$ cat config.mk
export PLATFORM = asap7
export DESIGN_NAME = uart_tx_frame
export DESIGN_NICKNAME = d
export VERILOG_FILES = /design/src/rtl/uart_tx_frame_pkg.sv /design/src/rtl/uart_tx_serializer.sv /design/src/rtl/uart_tx_frame.sv
export SDC_FILE = /design/constraint.sdc
export NUM_CORES = 1
export LEC_CHECK = 0
export BUFFER_PORTS_ARGS = -buffer_cell BUFx2_ASAP7_75t_R
export CAP_MARGIN = 10
export CORE_MARGIN = 1.5
export CORE_UTILIZATION = 41
export CORNER = BC
export DETAILED_ROUTE_END_ITERATION = 16
export GPL_TIMING_DRIVEN = 0
export HOLD_SLACK_MARGIN = 15.0
export PLACE_DENSITY = 0.68
export REMOVE_ABC_BUFFERS = 1
export SYNTH_ARGS = -nofsm -noshare
export SYNTH_HDL_FRONTEND = slang
export SYNTH_SLANG_ARGS = --single-unit
$ cat constraint.sdc
# times in ps, capacitances in fF
create_clock -name CLK_DESERIALIZER -period 290 [get_ports CLK_DESERIALIZER]
set_input_delay 14.5 -clock CLK_DESERIALIZER [delete_from_list [all_inputs] [get_ports CLK_DESERIALIZER]]
set_output_delay 14.5 -clock CLK_DESERIALIZER [all_outputs]
set_load 2 [all_outputs]
$ cat src/rtl/uart_tx_frame_pkg.sv
// Shared types and constants for the UART transmit framer.
// Holds the FSM encoding, parity selector values and default line levels.
package uart_tx_frame_pkg;

    typedef enum logic [2:0] {
        ST_IDLE   = 3'd0,
        ST_START  = 3'd1,
        ST_DATA   = 3'd2,
        ST_PARITY = 3'd3,
        ST_STOP   = 3'd4
    } tx_state_e;

    localparam logic PAR_EVEN = 1'b0;
    localparam logic PAR_ODD  = 1'b1;

    localparam logic DEF_START_BIT = 1'b0;
    localparam logic DEF_STOP_BIT  = 1'b1;

    // Parity bit from the XOR-reduction of the payload and the parity type
    function automatic logic parity_bit(input logic xor_bits, input logic par_typ);
        return (par_typ == PAR_ODD) ? ~xor_bits : xor_bits;
    endfunction

endpackage

$ cat src/rtl/uart_tx_serializer.sv
// Payload shift register and bit counter for the UART transmit framer.
// serial_o presents the next bit to put on the line; done_o flags the last data bit.
module uart_tx_serializer #(
    parameter int unsigned DATA_WIDTH = 8
) (
    input  logic                  clk_i,
    input  logic                  rst_ni,
    input  logic                  load_i,
    input  logic [DATA_WIDTH-1:0] data_i,
    input  logic                  shift_i,
    output logic                  serial_o,
    output logic                  done_o
);

    localparam int unsigned CNT_W = (DATA_WIDTH > 1) ? $clog2(DATA_WIDTH) : 1;
    localparam logic [CNT_W-1:0] LAST_IDX = CNT_W'(DATA_WIDTH - 1);

    logic [DATA_WIDTH-1:0] sreg_q, sreg_d;
    logic [CNT_W-1:0]      cnt_q, cnt_d;

    // Counter is preset to the last index so the first shift (entering DATA) wraps it to 0;
    // from then on it holds the index of the bit currently on the line.
    always_comb begin
        sreg_d = sreg_q;
        cnt_d  = cnt_q;
        if (load_i) begin
            sreg_d = data_i;
            cnt_d  = LAST_IDX;
        end else if (shift_i) begin
            sreg_d = sreg_q >> 1;
            cnt_d  = (cnt_q == LAST_IDX) ? '0 : CNT_W'(cnt_q + CNT_W'(1));
        end
    end

    always_ff @(posedge clk_i or negedge rst_ni) begin
        if (!rst_ni) begin
            sreg_q <= '0;
            cnt_q  <= '0;
        end else begin
            sreg_q <= sreg_d;
            cnt_q  <= cnt_d;
        end
    end

    assign serial_o = sreg_q[0];
    assign done_o   = (cnt_q == LAST_IDX);

endmodule

$ cat src/rtl/uart_tx_frame.sv
// UART transmit framer: start bit, LSB-first payload, optional parity, stop bit.
// One line bit per CLK_DESERIALIZER edge; TX_OUT and BUSY come straight from flops.
module uart_tx_frame
    import uart_tx_frame_pkg::*;
#(
    parameter int unsigned DATA_WIDTH = 8,
    parameter logic        START_BIT  = DEF_START_BIT,
    parameter logic        STOP_BIT   = DEF_STOP_BIT
) (
    input  logic                  CLK_DESERIALIZER,
    input  logic                  RST_DESERIALIZER,
    input  logic [DATA_WIDTH-1:0] P_DATA,
    input  logic                  DATA_VALID,
    input  logic                  PAR_EN,
    input  logic                  PAR_TYP,
    output logic                  TX_OUT,
    output logic                  BUSY
);

    tx_state_e state_q, state_d;
    logic      tx_q, tx_d;
    logic      busy_q, busy_d;
    logic      par_en_q, par_en_d;
    logic      parity_q, parity_d;
    logic      accept;
    logic      ser_load, ser_shift, ser_bit, ser_done;

    assign accept = (state_q == ST_IDLE) && DATA_VALID;

    uart_tx_serializer #(
        .DATA_WIDTH (DATA_WIDTH)
    ) u_serializer (
        .clk_i    (CLK_DESERIALIZER),
        .rst_ni   (RST_DESERIALIZER),
        .load_i   (ser_load),
        .data_i   (P_DATA),
        .shift_i  (ser_shift),
        .serial_o (ser_bit),
        .done_o   (ser_done)
    );

    always_ff @(posedge CLK_DESERIALIZER or negedge RST_DESERIALIZER) begin
        if (!RST_DESERIALIZER) begin
            state_q <= ST_IDLE;
        end else begin
            state_q <= state_d;
        end
    end

    always_comb begin
        state_d = state_q;
        unique case (state_q)
            ST_IDLE:   if (DATA_VALID) state_d = ST_START;
            ST_START:  state_d = ST_DATA;
            ST_DATA:   if (ser_done) state_d = par_en_q ? ST_PARITY : ST_STOP;
            ST_PARITY: state_d = ST_STOP;
            ST_STOP:   state_d = ST_IDLE;
            default:   state_d = ST_IDLE;
        endcase
    end

    // Line level and busy flag for the upcoming cycle, plus serializer control
    always_comb begin
        tx_d      = STOP_BIT;
        busy_d    = 1'b0;
        ser_load  = accept;
        ser_shift = 1'b0;
        unique case (state_d)
            ST_IDLE:   tx_d = STOP_BIT;
            ST_START:  tx_d = START_BIT;
            ST_DATA:   tx_d = ser_bit;
            ST_PARITY: tx_d = parity_q;
            ST_STOP:   tx_d = STOP_BIT;
            default:   tx_d = STOP_BIT;
        endcase
        busy_d = (state_d != ST_IDLE);
        if ((state_q == ST_START) || ((state_q == ST_DATA) && !ser_done)) begin
            ser_shift = 1'b1;
        end
    end

    // Frame settings are captured only on the accepting edge
    always_comb begin
        par_en_d = par_en_q;
        parity_d = parity_q;
        if (accept) begin
            par_en_d = PAR_EN;
            parity_d = parity_bit(^P_DATA, PAR_TYP);
        end
    end

    always_ff @(posedge CLK_DESERIALIZER or negedge RST_DESERIALIZER) begin
        if (!RST_DESERIALIZER) begin
            tx_q     <= STOP_BIT;
            busy_q   <= 1'b0;
            par_en_q <= 1'b0;
            parity_q <= 1'b0;
        end else begin
            tx_q     <= tx_d;
            busy_q   <= busy_d;
            par_en_q <= par_en_d;
            parity_q <= parity_d;
        end
    end

    assign TX_OUT = tx_q;
    assign BUSY   = busy_q;

endmodule

==> metrics.md, run 1 <==
| Metric | Value |
|---|---|
| Htree depth | 1 |
| R2R Setup Slk | 61 ps |
| Cell-by-cell listing of the critical path | INVx1 -> OR4x2 -> NAND2x1 -> OA21x2 |
| Crit share post-route | 0.788 |
| RSZ-0062 raised after global routing | false |
| CTS-repair resized insts | 0 |
| Sequential share of the synthesized area | 0.449 |
| CTS tree | built |
| Core ar. | 35.9 sq um |
| Nets | 160 |
| Synthesized area per cell | 0.151 sq um |
| Hold_buf cts | 15 |
| Netlist cell types | 31 |
| R2R depth | 4 |
| Syn Inst Count | 101 |
| CTS buffer count | 3 |
| Fin cells | 190 |
| Routed WL | 265 um |
| Routed via count | 1,038 |
| Worst path slowest cell | DFFASRHQNx1 |
| Largest net degree at the start of global routing | 24 |
| Hold Path Sink | u_serializer.sreg_q[2]$_DFFE_PN0P_ |
| Leak | 9.62 nW |
| Commonest non-fill, non-tap cell in the layout | BUFx2 |
| Setup Skew | 2.99 ps |
| Max Freq | 4.37 GHz |
| Hold Path Class | input port to flip-flop |
| Commonest non-fill, non-tap cells in the layout | BUFx2, DFFASRHQNx1, TIEHIx1 |
| Vias in the first global route | 1,069 |
| Crit path from | state_q[2]$_DFF_PN0_ |
| Total grt overflow | 0 |
| Drt wl/cell | 1.39 um |
| Crit. End Element | flip-flop |
| Synth warn | 1 |
| GRT Total Usage | 0.0428 |
| FF+latch area | 6.82 sq um |
| IO buf count | 14 |
| GP Congestion | 0.473 |
| Area leader, netlist | DFFASRHQNx1 |
| Layout Utilization | 0.536 |
| Min-delay src | P_DATA[2] |
| Maximum vdd drop | 0.00558 V |
| Worst hold path stage count | 5 |
| Mapped Area | 15.2 sq um |
| Post-route setup TNS | 0 ps |
| Full die area | 82.6 sq um |
| CP peak stage delay | 61 ps |
| Endpoints failing hold | 0 |
| Final setup violation count | 0 |
| Max-slew violation count | 0 |
| Required time worst endpoint | 311 ps |
| Crit path kind | flip-flop to flip-flop |
| Outcome | completed |
| Initial DRC Count | 20 |
| FF-to-FF Start | state_q[2]$_DFF_PN0_ |
| Post-DP HPWL | 189 um |
| Max Fanout on Critical Path | 23 |
| Die X | 9.09 um |
| Worst skew pair latency | 34 ps |
| Final Critical Period | 229 ps |
| Die H | 9.09 um |
| Layout area overhead | 26.6% |
| # IOs | 15 |
| CTS max path bufs | 2 |
| Max-cap violations | 0 |
| Yosys reg bits | 18 |
| Capture point of the worst reg-to-reg path | u_serializer.cnt_q[0]$_DFFE_PN0P_ |
| Clock sink count | 18 |
| Global-route wire length before repair | 451 um |
| Arrival @ worst endpoint | 249 ps |
| CTS clk-pin slew, worst paths | 24 ps |
| Initial Util | 0.423 |
| Synth top area share | 0.449 |
| First-pass DRT Iterations | 2 |
| Max_slew headroom | 0.767 |
| Area contributors post-synth | DFFASRHQNx1, AO21x1, NOR2x1 |
| Pwr Density | 29,500 mW/mm^2 |
| DR DRC count | 0 |
| Rows | 22 |
| Multi-input gate area | 7.48 sq um |
| N_diodes | 0 |
| Fill cell count | 195 |
| DRT antenna net count | 0 |
| Setup bufs post-CTS | 0 |
| Vias/cell | 5.46 |
| Share of layout cells above drive strength 1 | 0.390 |
| Critical path startpoint category | flip-flop |
| Cells after DPL | 171 |
| Root Driver | BUFx2 |
| Worst Tran Pin Value | 74.6 ps |
[power breakdown]
part / leakage [nW] / internal [W] / switching [W] / total (W)
clock network: 0.283 / 0.0000295 / 0.0000299 / 0.0000594
logic: 7.19 / 0.000152 / 0.000161 / 0.000313
registers: 2.15 / 0.000160 / 0.0000352 / 0.000195
[per-layer routing]
metal / vias to the layer above / global-route usage / wire length [um]
M5: 0 / 0.0123 / 6
M1: 412 / - / -
M3: 38 / 0.0869 / 136
M4: 8 / 0.0175 / 22
M6: 0 / 0 / 0
M2: 580 / 0.0913 / 99
M7: - / 0 / 0
[kinds of logic (layout without fill, tap and decap cells)]
kind of cell / count (synthesis) / after routing / share of synthesized area
AND/OR/NAND/NOR: 33 / 33 / 0.210
AO/OA/AOI/OAI: 28 / 28 / 0.197
flip-flops: 18 / 18 / 0.449
buffers and inverters: 13 / 41 / 0.0566
XOR/XNOR: 8 / 8 / 0.0853
other: 1 / 18 / 0.00288
[registers in the layout, summed over array words and instances, names as in the netlist]
register             flops
u_serializer.sreg_q      8
parity_q                 1
state_q                  3
u_serializer.cnt_q       3
par_en_q                 1
BUSY                     1
TX_OUT                   1
[cell usage after synthesis (all sizes together)]
| master | instances |
|---|---|
| NAND2 | 2 |
| AND3 | 9 |
| DFFASRHQN | 18 |
| OR3 | 2 |
| OAI21 | 2 |
| OR2 | 3 |
| XNOR2 | 6 |
| AO22 | 1 |
| AO21 | 12 |
| BUF | 5 |
| OR5 | 1 |
| AND4 | 2 |
| NOR2 | 11 |
| TIEHI | 1 |
| XOR2 | 2 |
| INV | 8 |
| OA21 | 2 |
| OA211 | 3 |
| AND2 | 2 |
| AOI21 | 7 |
| OR4 | 1 |
| AOI211 | 1 |
[stage by stage]
stage / total power (W) / setup slack [ps] / hold WS [ps] / area (sq um)
finish: 0.000567 / 61.4 / 16.4 / 19.2
global route: 0.000588 / 53.0 / 16.4 / 19.2
global placement: 0.000501 / 71.7 / 23.1 / 17.8
floorplan: 0.000467 / 86.5 / -11.3 / 15.5
CTS: 0.000569 / 64.4 / 16.0 / 19.2
detailed placement: 0.000507 / 69.3 / 23.7 / 17.8
[worst max path at each step]
stage | cells after the start | endpoint | slack (ps)
floorplan | 4 | u_serializer.cnt_q[0]$_DFFE_PN0P_ | 87
global placement | 4 | u_serializer.cnt_q[0]$_DFFE_PN0P_ | 72
detailed placement | 4 | u_serializer.cnt_q[0]$_DFFE_PN0P_ | 69
CTS | 4 | u_serializer.cnt_q[0]$_DFFE_PN0P_ | 64
global route | 4 | u_serializer.cnt_q[0]$_DFFE_PN0P_ | 53
finish | 4 | u_serializer.cnt_q[0]$_DFFE_PN0P_ | 61
[area by class of cell]
type | count | area share
Inverter | 8 | 0.0189
Sequential cell | 18 | 0.355
Clock buffer | 4 | 0.0205
Tie cell | 18 | 0.0409
Timing Repair Buffer | 29 | 0.110
Tap cell | 44 | 0.0667
Multi-Input combinational cell | 69 | 0.389
[worst max-delay path, delay by kind of cell (launching register included)]
family	cells	cell delay, ps
AO/OA/AOI/OAI	1	26
buffers and inverters	1	14
flip-flops	1	61
AND/OR/NAND/NOR	2	109
(Power assumes the default switching activity.)
==> inputs of run 2 (changes only) <==
--- a/config.mk
+++ b/config.mk
@@ -5,6 +5,7 @@
 export SDC_FILE = /design/constraint.sdc
 export NUM_CORES = 1
 export LEC_CHECK = 0
+export ABC_AREA = 1
 export BUFFER_PORTS_ARGS = -buffer_cell BUFx2_ASAP7_75t_R
 export CAP_MARGIN = 10
 export CORE_MARGIN = 1.5
@@ -13,7 +14,7 @@
 export DETAILED_ROUTE_END_ITERATION = 16
 export GPL_TIMING_DRIVEN = 0
 export HOLD_SLACK_MARGIN = 15.0
-export PLACE_DENSITY = 0.68
+export PLACE_DENSITY = 0.69
 export REMOVE_ABC_BUFFERS = 1
 export SYNTH_ARGS = -nofsm -noshare
 export SYNTH_HDL_FRONTEND = slang
==> constraint.sdc (replaced) <==
# times in ps, capacitances in fF
create_clock -name CLK_DESERIALIZER -period 200 [get_ports CLK_DESERIALIZER]
set_input_delay 10 -clock CLK_DESERIALIZER [delete_from_list [all_inputs] [get_ports CLK_DESERIALIZER]]
set_output_delay 10 -clock CLK_DESERIALIZER [all_outputs]
set_load 2 [all_outputs]
==> run 2 against run 1 <==
Net effect: first-iteration DRC count unchanged; die area rose by 11%; register-to-register slack worse by 53 ps; largest cell class unchanged.
==> metrics.md, run 2 <==
| Metric | Value |
|---|---|
| Share of layout cells above drive strength 1 | 0.342 (-0.0483) |
| Top flop regs | u_serializer.sreg_q (8), state_q (3), u_serializer.cnt_q (3) |
| DR DRC count | 0 (unchanged) |
| Fill cell count | 233 (+19%) |
| Outcome | completed |
| Root Driver | BUFx2 |
| Critical path startpoint category | flip-flop |
| Endpoints failing hold | 0 (unchanged) |
| Max reg flops | 8 (unchanged) |
| Initial Util | 0.434 (+0.0111) |
| Setup Skew | 2.63 ps (-0.365 ps) |
| Synth warn | 1 (unchanged) |
| Crit. End Element | flip-flop |
| Maximum vdd drop | 0.0145 V (+160%) |
| Syn Inst Count | 133 (+32%) |
| Layout area overhead | 30.4% |
| Clock sink count | 18 (unchanged) |
| CTS clk-pin slew, worst paths | 23 ps (-2 ps) |
| Pre-CTS setup slack | -21.5 ps (-90.8 ps) |
| Synth top area share | 0.387 (-0.0616) |
| Rows | 23 (+4.5%) |
| Synth async-reset ratio | 1.00 (unchanged) |
| Commonest non-fill, non-tap cell in the layout | NAND2x1 |
| R2R depth | 9 (+5) |
| First-pass DRT Iterations | 2 (unchanged) |
| Die X | 9.56 um (+5.1%) |
| Max-slew violation count | 0 (unchanged) |
| Mapped Area | 17.6 sq um (+16%) |
| Largest net degree at the start of global routing | 19 (-21%) |
| Initial DRC Count | 20 (unchanged) |
| Ys flop type | DFFASRHQNx1 |
| Count leader, synth | NAND2x1 |
| R2R Setup Slk | 8 ps (-53 ps) |
| CTS buffer count | 3 (unchanged) |
| Leak | 12.2 nW (+27%) |
| Core ar. | 40.6 sq um (+13%) |
| Post-DP HPWL | 213 um (+13%) |
| Worst skew pair latency | 33 ps (about the same) |
| # IOs | 15 (unchanged) |
| DRT antenna net count | 0 (unchanged) |
| Final setup margin | 7.94 ps (-53.4 ps) |
| Vias in the first global route | 1,212 (+13%) |
| Arrival @ worst endpoint | 212 ps (-37 ps) |
| CTS tree | built |
| GRT Total Usage | 0.0428 (about the same) |
| Nets | 205 (+28%) |
| Vias/cell | 5.25 (-3.8%) |
| CTS max path bufs | 2 (unchanged) |
| Final setup violation count | 0 (unchanged) |
| Routed via count | 1,240 (+19%) |
| Area contributors post-synth | DFFASRHQNx1, NAND2x1, XOR2x2 |
| Area leader, netlist | DFFASRHQNx1 |
| Sequential share of the synthesized area | 0.387 (-0.0616) |
| Commonest non-fill, non-tap cells in the layout | NAND2x1, BUFx2, DFFASRHQNx1, TIEHIx1, INVx1 |
| Crit path from | u_serializer.cnt_q[0]$_DFFE_PN0P_ |
| Htree depth | 1 (unchanged) |
| Capture point of the worst reg-to-reg path | u_serializer.sreg_q[5]$_DFFE_PN0P_ |
| Final Critical Period | 192 ps (-36.6 ps) |
| FF-to-FF Start | u_serializer.cnt_q[0]$_DFFE_PN0P_ |
| Max Fanout on Critical Path | 4 (-83%) |
| Global-route wire length before repair | 507 um (+12%) |
| N_diodes | 0 (unchanged) |
| Total grt overflow | 0 (unchanged) |
| Max-cap violations | 0 (unchanged) |
| Max Freq | 5.21 GHz (+19%) |
| Crit path kind | flip-flop to flip-flop |
| Netlist cell types | 26 (-16%) |
| Required time worst endpoint | 220 ps (-90 ps) |
| GP Congestion | 0.469 (-0.97%) |
| Synth cell count leaders | NAND2x1, DFFASRHQNx1, INVx1 |
| Biggest register | u_serializer.sreg_q |
| Synthesized area per cell | 0.133 sq um (-12%) |
| WHS | 16.0 ps (-0.403 ps) |
| Pwr Density | 40,600 mW/mm^2 (+38%) |
| RSZ-0062 raised after global routing | false |
| Max_slew headroom | 0.811 (+0.0442) |
| Crit share post-route | 0.960 (+0.172) |
| Drt wl/cell | 1.25 um (-10%) |
| IO buf count | 14 (unchanged) |
| Routed WL | 296 um (+12%) |
| Yosys reg bits | 18 (unchanged) |
| Worst Tran Pin Value | 60.5 ps (-14.1 ps) |
| Die H | 9.56 um (+5.1%) |
| Full die area | 91.3 sq um (+11%) |
| Hold Path Class | input port to async pin |
-- run 2: worst max-delay path, cell delays in order (launching register included) --
cell	delay, ps
DFFASRHQNx1	52
INVx2	13
AND3x4	24
NAND2x1	10
AOI21x1	19
INVx2	13
AOI21x1	13
BUFx3	18
NAND2x1	8
NAND2x1	8
-- run 2: worst max path at each step --
stage | cells past startpoint | endpoint | slack, ps
after floorplan | 7 | u_serializer.cnt_q[1]$_DFFE_PN0P_ | 1
after global placement | 7 | u_serializer.sreg_q[3]$_DFFE_PN0P_ | -21
after detailed placement | 7 | u_serializer.sreg_q[5]$_DFFE_PN0P_ | -22
after CTS | 8 | u_serializer.sreg_q[4]$_DFFE_PN0P_ | 4
after global routing | 9 | u_serializer.sreg_q[5]$_DFFE_PN0P_ | 1
final | 9 | u_serializer.sreg_q[5]$_DFFE_PN0P_ | 8
-- run 2: layer usage --
layer,global-route usage,routed length (um)
M5,0.0109,5
M4,0.0155,21
M7,0,0
M2,0.0894,122
M6,0,0
M3,0.0911,147
-- run 2: repair_timing --
item | in CTS | in global routing
endpoints found under the setup margin | 11 | 10
resized for setup | 1 | 1
hold buffers | 13 | 1
setup buffers | 7 | 7
endpoints found under the hold margin | 26 | 1
pin swaps | 2 | 2
-- run 2: power breakdown --
group	total, W	switching [W]	leakage [nW]	internal (W)
sequential	0.000246	0.0000324	2.02	0.000214
clock	0.0000616	0.0000411	0.130	0.0000206
combinational	0.000625	0.000333	10.1	0.000292
total	0.000933	0.000407	12.2	0.000526
-- run 2: kinds of logic after synthesis --
family                    synth area share
and+or+nand+nor                      0.299
DFF                                  0.387
AOI/OAI and AO/OA                    0.148
xor gates and xnor gates            0.0819
other                              0.00248
buffers and inverters               0.0819
-- run 2: area by class of cell --
class	count	area [sq um]	share of cell area
Clock buffer	3	0.219	0.00951
Tie cell	18	0.787	0.0342
Timing Repair Buffer	42	3.44	0.150
Multi-Input combinational cell	89	9.43	0.410
Tap cell	46	1.34	0.0583
Sequential cell	18	6.82	0.297
Inverter	20	0.948	0.0412
-- run 2: through the flow --
stage / instances / setup TNS, ps / total power [W] / util / area (sq um)
2_1_floorplan: 145 / 0 / 0.000686 / - / 17.9
3_3_place_gp: 205 / -193 / 0.000741 / 0.499 / 20.2
3_5_place_dp: 205 / -204 / 0.000746 / 0.499 / 20.2
4_1_cts: 228 / 0 / 0.000893 / 0.547 / 22.2
5_1_grt: 236 / 0 / 0.000970 / 0.567 / 23.0
6_report: 236 / 0 / 0.000933 / 0.567 / 23.0
==> inputs of run 3 (changes only) <==
--- a/config.mk
+++ b/config.mk
@@ -15,7 +15,6 @@
 export GPL_TIMING_DRIVEN = 0
 export HOLD_SLACK_MARGIN = 15.0
 export PLACE_DENSITY = 0.69
-export REMOVE_ABC_BUFFERS = 1
 export SYNTH_ARGS = -nofsm -noshare
 export SYNTH_HDL_FRONTEND = slang
 export SYNTH_SLANG_ARGS = --single-unit
==> run 3 against run 2 <==
Net effect: clock power rose by 39%; final cell count fell by 0.85%; fmax decreased by 0.99%; utilization shrank 0.50 points; die area unchanged; critical path depth unchanged; via count down 0.24%; worst hold slack worse by 1.8 ps; sequential cell count unchanged; final area decreased by 0.89%; total power down 0.52%; wire length rose by 4.4%; largest power group unchanged.
==> metrics.md, run 3 (synthesis results as in run 2) <==
| Metric | Value |
|---|---|
| Cell-by-cell listing of the critical path | AND3x1 -> BUFx6f -> AND2x4 -> INVx4 -> BUFx6f -> OAI21x1 -> BUFx6f -> NAND2x1 -> NAND2x1 |
| N_diodes | 0 (unchanged) |
| Final setup violation count | 0 (unchanged) |
| Worst path slowest cell | DFFASRHQNx1 |
| Busiest grt layer | M3 |
| Max_slew headroom | 0.807 (-0.00359) |
| Seq pwr share | 0.264 (about the same) |
| CTS max path bufs | 2 (unchanged) |
| CP top delay family | simple AND/OR/NAND/NOR gates |
| Global-route wire length before repair | 524 um (+3.4%) |
| Htree depth | 1 (unchanged) |
| Commonest non-fill, non-tap cells in the layout | NAND2x1, BUFx2, DFFASRHQNx1, TIEHIx1, INVx1 |
| CTS buffer count | 3 (unchanged) |
| Hold Path Class | input port to async pin |
| Full die area | 91.3 sq um (unchanged) |
| Share of layout cells above drive strength 1 | 0.330 (-0.0123) |
| First-pass DRT Iterations | 2 (unchanged) |
| Critical path startpoint category | flip-flop |
| Critical path buffer and inverter count | 4 (+1) |
| Post-DP HPWL | 234 um (+9.9%) |
| Nets | 202 (-1.5%) |
| Endpoints failing hold | 0 (unchanged) |
| Clock sink count | 18 (unchanged) |
| Crit path kind | flip-flop to flip-flop |
| Total grt overflow | 0 (unchanged) |
| Arrival @ worst endpoint | 215 ps (+3 ps) |
| Switch share | 0.434 (-0.00130) |
| Max-slew violation count | 0 (unchanged) |
| Max Fanout on Critical Path | 10 (+6) |
| DR DRC count | 0 (unchanged) |
| Internal | 0.000525 W (-0.29%) |
| Root Driver | BUFx2 |
| Core ar. | 40.6 sq um (unchanged) |
| Commonest non-fill, non-tap cell in the layout | NAND2x1 |
| CP peak stage delay | 50 ps (about the same) |
| Drt wl/cell | 1.32 um (+5.3%) |
| Setup Skew | 2.15 ps (-0.479 ps) |
| Clock power share | 0.092 (+0.026) |
| Max-cap violations | 0 (unchanged) |
| Routing usage on M4 | 0.00776 (-0.00776) |
| Top flop regs | u_serializer.sreg_q (8), state_q (3), u_serializer.cnt_q (3) |
| Vias in the first global route | 1,258 (+3.8%) |
| Die H | 9.56 um (unchanged) |
| Routed WL | 309 um (+4.4%) |
| Part of the power in combinational logic | 0.644 (-0.026) |
| Outcome | completed |
| Fill cell count | 221 (-5.2%) |
| Pwr Density | 40,700 mW/mm^2 (+0.38%) |
| Area after DPL | 20.7 sq um (+2.4%) |
| IO buf count | 14 (unchanged) |
| Final instance area | 22.8 sq um (-0.89%) |
| Crit. End Element | flip-flop |
| Switching pwr | 0.000403 W (-0.81%) |
| Rows | 23 (unchanged) |
| GRT Total Usage | 0.0445 (+0.00170) |
| Final Critical Period | 194 ps (+1.93 ps) |
| Worst Tran Pin Value | 61.6 ps (+1.15 ps) |
| Worst skew pair latency | 33 ps (about the same) |
| Leak | 12.0 nW (-1.7%) |
| GP Congestion | 0.460 (-1.9%) |
| Initial Util | 0.434 (unchanged) |
| CTS tree | built |
| DRT antenna net count | 0 (unchanged) |
| Max reg flops | 8 (unchanged) |
| M3 Use GR | 0.0995 (+0.00838) |
| # IOs | 15 (unchanged) |
| Most used cell, CP | BUFx6f |
| Layout area overhead | 29.3% |
| Maximum vdd drop | 0.0119 V (-18%) |
| Crit share post-route | 0.970 (+0.00965) |
| WHS | 14.2 ps (-1.77 ps) |
| Die X | 9.56 um (unchanged) |
| CTS clk-pin slew, worst paths | 23 ps (about the same) |
| Largest net degree at the start of global routing | 19 (unchanged) |
| Initial DRC Count | 32 (+60%) |
| Vias/cell | 5.29 (+0.61%) |
| RSZ-0062 raised after global routing | true |
| Routed via count | 1,237 (-0.24%) |
| Max Freq | 5.15 GHz (-0.99%) |
| GRT M2 Usage | 0.0859 (-0.00346) |
| Biggest register | u_serializer.sreg_q |
| Required time worst endpoint | 221 ps (about the same) |
[run 3: cell types whose count changed in the layout (fill, tap and decap cells not counted), sizes merged]
cell | before | now
BUF | 45 | 43
[run 3: final cells by class]
class | instances | area, sq um | area share
Buffer | 5 | 0.554 | 0.0243
Clock buffer | 4 | 0.394 | 0.0173
Inverter | 20 | 0.948 | 0.0416
Multi-Input combinational cell | 89 | 9.32 | 0.409
Sequential cell | 18 | 6.82 | 0.299
Tap cell | 46 | 1.34 | 0.0589
Tie cell | 18 | 0.787 | 0.0345
Timing Repair Buffer | 34 | 2.62 | 0.115
[run 3: final timing paths]
kind,from,to,slack (ps),cells past startpoint
max,state_q[2]$_DFF_PN0_,u_serializer.sreg_q[4]$_DFFE_PN0P_,6,9
min,RST_DESERIALIZER,u_serializer.sreg_q[2]$_DFFE_PN0P_,14,4
max reg2reg,state_q[2]$_DFF_PN0_,u_serializer.sreg_q[4]$_DFFE_PN0P_,6,9
min reg2reg,u_serializer.sreg_q[7]$_DFFE_PN0P_,u_serializer.sreg_q[7]$_DFFE_PN0P_,40,1
max in group asynchronous,RST_DESERIALIZER,TX_OUT$_DFF_PN1_,150,4
min in group CLK_DESERIALIZER,P_DATA[5],u_serializer.sreg_q[5]$_DFFE_PN0P_,17,5
[run 3: power groups by stage]
stage	combinational (W)	sequential (W)	clock, W
floorplan	0.000469	0.000248	0
global placement	0.000520	0.000252	0
detailed placement	0.000528	0.000253	0
CTS	0.000579	0.000246	0.0000866
global route	0.000627	0.000248	0.0000899
finish	0.000597	0.000245	0.0000856
[run 3: what timing repair did]
| action | in CTS | in global routing |
|---|---|---|
| endpoints found under the hold margin | 26 | 0 |
| setup endpoints to repair | 9 | 9 |
| resized for setup | 0 | 2 |
| pin swaps | 1 | 2 |
| hold buffers | 14 | 0 |
| setup buffers | 4 | 2 |
[run 3: routing by layer]
layer / wire (um) / vias up
M1: - / 504
M5: 18 / 0
M3: 169 / 33
M2: 108 / 687
M6: 0 / 0
M4: 12 / 13
M7: 0 / -
[run 3: metrics by stage]
step	instances	utilization	TNS, ps	total power, W	setup WS (ps)
6_report	234	0.562	0	0.000928	6.01
5_1_grt	234	0.562	-2.66	0.000965	-1.65
4_1_cts	232	0.556	0	0.000911	0.892
3_5_place_dp	210	0.511	-35.9	0.000781	-5.16
3_3_place_gp	210	0.511	-4.37	0.000771	-1.20
2_1_floorplan	150	-	0	0.000717	12.7
[run 3: tightest hold or removal path, stage by stage]
cell	delay (ps)
BUFx2	10
BUFx2	11
BUFx2	11
BUFx2	31
